--- src/rtl/booth_mult.sv ---
// Sequential signed radix-4 Booth multiplier: one Booth digit per clock,
// full-width product and finish flag after OPERAND_SIZE/2 edges.
//
// state | meaning
// IDLE  | waiting for enable; start edge latches operands and retires digit 0
// BUSY  | retiring digits 1 .. OPERAND_SIZE/2-1
// DONE  | product valid, finish held high while enable stays high
module booth_mult #(
    parameter int OPERAND_SIZE = 16
) (
    input  logic                        clk,
    input  logic                        rst,
    input  logic                        enable,
    input  logic [OPERAND_SIZE-1:0]     multiplicand,
    input  logic [OPERAND_SIZE-1:0]     multiplier,
    output logic [2*OPERAND_SIZE-1:0]   product,
    output logic                        finish
);

    localparam int N      = OPERAND_SIZE;
    localparam int DIGITS = N / 2;
    localparam int CW     = $clog2(DIGITS) + 1;

    typedef enum logic [1:0] {IDLE, BUSY, DONE} state_t;

    state_t state, state_next;

    logic [N-1:0]  a_reg;
    logic [N:0]    b_reg;      // remaining multiplier bits, bit 0 is the look-back bit
    logic [N+1:0]  hi;         // upper accumulator, N+2 bits so -2A never overflows
    logic [N-1:0]  lo;         // product bits already shifted out of the accumulator
    logic [CW-1:0] cnt;

    logic          starting, step, last;
    logic [N-1:0]  a_cur;
    logic [2:0]    digit;
    logic [N+1:0]  hi_cur, ax, pp, sum, hi_next;
    logic [N-1:0]  lo_cur, lo_next;

    always_ff @(posedge clk) begin
        if (rst) state <= IDLE;
        else     state <= state_next;
    end

    always_comb begin
        state_next = state;
        case (state)
            IDLE:    if (enable) state_next = BUSY;
            BUSY:    if (!enable) state_next = IDLE;
                     else if (last) state_next = DONE;
            DONE:    if (!enable) state_next = IDLE;
            default: state_next = IDLE;
        endcase
    end

    assign starting = (state == IDLE) && enable;
    assign step     = ((state == IDLE) || (state == BUSY)) && enable;
    assign last     = (state == BUSY) && (cnt == CW'(DIGITS - 1));

    // On the start edge the operands come straight from the ports.
    assign a_cur  = (state == IDLE) ? multiplicand : a_reg;
    assign digit  = (state == IDLE) ? {multiplier[1:0], 1'b0} : b_reg[2:0];
    assign hi_cur = (state == IDLE) ? '0 : hi;
    assign lo_cur = (state == IDLE) ? '0 : lo;
    assign ax     = {{2{a_cur[N-1]}}, a_cur};

    always_comb begin
        pp = '0;
        case (digit)
            3'b001, 3'b010: pp = ax;
            3'b011:         pp = ax << 1;
            3'b100:         pp = -(ax << 1);
            3'b101, 3'b110: pp = -ax;
            default:        pp = '0;
        endcase
    end

    assign sum     = hi_cur + pp;
    assign hi_next = {{2{sum[N+1]}}, sum[N+1:2]};
    assign lo_next = {sum[1:0], lo_cur[N-1:2]};

    always_ff @(posedge clk) begin
        if (rst) begin
            a_reg   <= '0;
            b_reg   <= '0;
            hi      <= '0;
            lo      <= '0;
            cnt     <= '0;
            product <= '0;
            finish  <= 1'b0;
        end else begin
            if (starting) a_reg <= multiplicand;
            if (step) begin
                b_reg <= starting ? ({multiplier, 1'b0} >> 2) : (b_reg >> 2);
                hi    <= hi_next;
                lo    <= lo_next;
                cnt   <= starting ? CW'(1) : cnt + CW'(1);
            end
            if (last && enable) product <= {hi_next[N-1:0], lo_next};
            finish <= (state_next == DONE);
        end
    end

endmodule

--- config.mk ---
export PLATFORM = asap7
export DESIGN_NAME = booth_mult
export DESIGN_NICKNAME = d
export VERILOG_FILES = /design/src/rtl/booth_mult.sv
export SDC_FILE = /design/constraint.sdc
export NUM_CORES = 1
export LEC_CHECK = 0
export ABC_AREA = 0
export BUFFER_PORTS_ARGS = -buffer_cell BUFx4_ASAP7_75t_R
export CAP_MARGIN = 20
export CELL_PAD_IN_SITES_DETAIL_PLACEMENT = 0
export CELL_PAD_IN_SITES_GLOBAL_PLACEMENT = 2
export CORE_ASPECT_RATIO = 0.5
export CORE_MARGIN = 0.75
export CORE_UTILIZATION = 40
export CORNER = WC
export CTS_CLUSTER_DIAMETER = 50
export DETAILED_ROUTE_END_ITERATION = 10
export PLACE_DENSITY_LB_ADDON = 0.1
export SLEW_MARGIN = 20
export SYNTH_ARGS = -nofsm -noshare
export SYNTH_HDL_FRONTEND = slang
export SYNTH_SLANG_ARGS = --single-unit
--- constraint.sdc ---
# times in ps, capacitances in fF
create_clock -name clk -period 930 [get_ports clk]
set_input_delay 46.5 -clock clk [delete_from_list [all_inputs] [get_ports clk]]
set_output_delay 46.5 -clock clk [all_outputs]
set_load 1 [all_outputs]
Word-level counts from Yosys, hierarchy flattened --
Cells that the tools add are included.
Word-level totals: register bits after elaboration 104, latch bits 0, RAM bits 0, memory bits (read-only) 0, input bits 35, output and inout bits 33, word-level logic and storage cells 42, memories 0
Cells by class: add/subtract/negate cells 4, multipliers 0, divide/modulo/power cells 0, order comparisons 0, equal/unequal tests 10, shift operators 0, muxes and demuxes 12, bitwise operators 0, reductions and logical operators 8
Operator list (count):
- 18-bit case mux with 4 select lines | 1
- 18-bit negator | 2
- 16-bit 2-to-1 mux | 2
- 18-bit adder | 1
- 18-bit 2-to-1 mux | 1
- 15-bit 2-to-1 mux | 1
- 3-bit == test, second input constant | 3
- 2-bit 2-to-1 mux | 4
- 3-bit by 2-bit == test with 1-bit output, second input constant | 2
- 2-bit case mux with 3 select lines | 1
- 4-bit by 1-bit adder with 4-bit output, second input constant | 1
- 2-bit == test, second input constant | 2
- 4-bit by 3-bit == test with 1-bit output, second input constant | 1
- 1-bit logical AND | 4
- 4-bit 2-to-1 mux | 1
- 2-bit OR reduction | 2
- 3-bit by 1-bit == test with 1-bit output, second input constant | 1
- 3-bit 2-to-1 mux | 1
- 2-bit by 1-bit == test with 1-bit output, second input constant | 1
- 2-bit logical NOT | 1
- 1-bit logical OR | 1

Longest topological paths before layout --
word-level depth 6, mapped depth 18, gate-level depth less buffers 14

Least setup slack after synthesis --
No wires, ideal clock.
path type register to register, from register state[0], to register hi[14], setup time 10.1 ps, arrival 811.7 ps, data required time 919.9 ps, path slack 108.2 ps, stages on the path, launching flop included 17, buffers on the path 3, clock period less this slack 821.8 ps, cells stage by stage DFFHQNx1 NAND2x2 BUFx12f BUFx12f BUFx2 AND4x1 AO221x1 AOI21x1 FAx1 INVx1 OA221x2 OA33x2 MAJx2 OA31x2 OR4x1 AND4x1 OR3x1
On the way: cells in the longest elaborated chain, start to end 6, elaborated cells between the ends (all ways) 19, those cells by class add/sub: 3; eq/ne: 7; mux: 4; reduce/logical: 5
Ends and longest elaborated chain:
- start, declared | line 26 | state_t state, state_next;
- start signal, assigned | line 42 | else state <= state_next;
- parallel branches: the longest is 6 deep, another holds 18-bit negator
- end signal, assigned | line 95 | hi <= hi_next;
- end, declared | line 30 | logic [N+1:0] hi;
Several ways; the timed one is not identified. A chain may end at the register's enable or synchronous reset.

Worst setup path after layout --
Ends and elaborated chain as after synthesis.

==> metrics.yaml <==
leakage_nw: 1320
die_w_microns: 24.0
cts_made_buffers: 9
hold_class: "in2reg"
tightest_slew_ps: 217
core_area_sq_um: 249
final_nets: 826
worst_path_largest_cell_delay_ps: 127
post-route-drc-count: 0
fin_tns_setup_ps: 0
grt_use_m4_pct: 2.70
worstHoldEndpoint: "a_reg[5]$_SDFFE_PP0P_"
synth.top_cells.by_area: "DFFHQNx1, OA211x2, BUFx2, AOI211x1, NAND2x1"
cts_setup_buffers: 0
hpwl_microns: 1570
crit_path_end_kind: "flop"
io_buffers: 67
wl_per_cell_microns: 2.45
cp_data_required_time_ps: 1008
h-tree-depth: 3
holdWs_ps: 24.2
fmax_ghz: 1.15
slew_headroom_pct: 32.2
synth_fp_nets: 820
grt_start_max_net_pins: 50
critPathTopFamily: "simple AND/OR/NAND/NOR gates"
power_density_nw_per_um2: 2390
yosysTopAreaCell: "DFFHQNx1"
via_per_inst: 8.01
drv_slew: 0
busiest_layer: "M2"
layout_commonest_cell: "DFFHQNx1"
syn_area_per_cell_sq_um: 0.129
fin_crit_sh_pct: 93.5
path_common_cell: "XNOR2x2"
crit_arrival_ps: 947
rrSetupSlack_ps: 61
cts_tree: "built"
synthFlopType: "DFFHQNx1"
hold_buffers: 0
status: "completed"
max-cap-violations: 0
setup_viol: 0
postRouteAntennaNets: 0
ys_types: 49
start_util_pct: 40.8
netlist.area_leader.share_pct: 28.5
grtUsagem2_pct: 23.2
grt_pass1_wl_microns: 3360
ys_ff_latch: 99
startpoint: "state[0]$_SDFF_PP0_"
die-area_sq_um: 306
num_rows: 41
clock_skew_ps: 5.87
synthToLayoutAreaGrowth_pct: 7.07
root_buffer: "BUFx8"
largest_reg_flops: 32
vias: 7025
use_m3_pct: 14.7
die_h_microns: 12.8
drtIter0Drc: 165
seq_area_frac_synth_pct: 28.5
path_buf_inv: 1
cts_resized: 0
synth_area_sq_um: 101
gp_congestion: 0.544
layout_common_cells: "DFFHQNx1, BUFx4, INVx1, NAND2x1, OA211x2"
ff2ff_path_depth: 13
worst_hold_path.num_cells: 2
async_flop_share_pct: 0
period_needed_ps: 869
clkSinkCount: 99
ios: 68
clk_pin_slew_ps: 31
rsz0062_at_grt: "false"
clock_path_buffers: 2
hold_start: "multiplicand[5]"
slowest_stage: "DFFHQNx2"
grt_overflow_total: 0
drt_pass1_iterations: 4
r2r_start: "state[0]$_SDFF_PP0_"
wl_microns: 2150
num_antenna_cells: 0
yosysWarnings: 1
power_mw: 0.260
crit_chain: "NAND2x2, BUFx6f, AND2x2, OA222x2, AND5x1, AND4x2, XNOR2x2, AO221x2, XNOR2x2, AND3x1, AOI211x1, AND4x1, OR3x1"
grt_pass1_vias: 6347
syn_inst: 784
r2r-end: "hi[14]$_SDFFE_PP0P_"
drive_gt1_share_pct: 41.3
crit_fanout: 36
grt_use_total_pct: 8.62
crit_path_start_kind: "flop"
clkLatencyLatePin_ps: 83
ir_drop_v: 0.000962
hold_viol: 0
crit_type: "reg2reg"
synth_stat cells (7+ instances only):
cell / count
MAJx2: 7
AND2x2: 32
XNOR2x2: 32
NOR2x1: 31
AND3x1: 11
NAND2x1: 61
OR4x1: 7
OA21x2: 43
OA31x2: 7
AOI211x1: 34
INVx1: 62
XOR2x2: 7
DFFHQNx1: 99
AND4x1: 7
OA211x2: 58
OR2x2: 16
AO32x1: 10
OAI21x1: 18
AO21x1: 36
BUFx2: 85
OR3x1: 25
AO221x1: 15
AOI21x1: 19
where the power goes:
| part | total (mW) | internal [mW] | switching [mW] |
|---|---|---|---|
| sequential | 0.110 | 0.105 | 0.00503 |
| clock | 0.0864 | 0.0477 | 0.0386 |
| combinational | 0.0636 | 0.0300 | 0.0327 |
| total | 0.260 | 0.182 | 0.0764 |
worst max-delay path by stage:
stage / endpoint / slack, ps / depth (start not counted)
floorplan: hi[14]$_SDFFE_PP0P_ / 108 / 16
global placement: product[30]$_SDFFE_PP0P_ / 73 / 14
detailed placement: product[30]$_SDFFE_PP0P_ / 63 / 14
CTS: product[30]$_SDFFE_PP0P_ / 62 / 14
global route: hi[14]$_SDFFE_PP0P_ / 32 / 14
finish: hi[14]$_SDFFE_PP0P_ / 61 / 13
layout make-up:
class	instances	area, sq um
Fill cell	1229	140
Multi-Input combinational cell	531	62.5
Sequential cell	99	28.9
Timing Repair Buffer	87	8.68
Inverter	62	2.73
Clock buffer	13	2.68
Tap cell	82	2.39
Clock inverter	3	0.758
per-layer routing:
metal  vias to the layer above  routed length (microns)
M3                         273                      913
M4                          56                      108
M7                           -                        0
M6                           0                        0
M5                           0                       37
M2                        3918                     1090
M1                        2778                        -
cell families (layout without fill, tap and decap cells):
kind of cell | count (synthesis) | in the layout | synth area share, %
flip-flops | 99 | 99 | 28.5
AO/OA/AOI/OAI | 268 | 268 | 33.9
AND/OR/NAND/NOR | 213 | 213 | 19.9
adder cells (fa/ha/maj) | 8 | 8 | 1.11
buffers and inverters | 154 | 165 | 9.93
XOR/XNOR | 42 | 42 | 6.68
stage by stage:
stage	instances	util (%)	area, sq um	worst slack (ps)
after CTS	875	43.6	108	61.7
final	877	43.7	109	60.7
after global placement	857	42.1	105	73.4
after floorplan	784	-	101	108
after global routing	877	43.7	109	31.5
after detailed placement	859	42.2	105	62.8
Power figures use the tool's default switching activity.
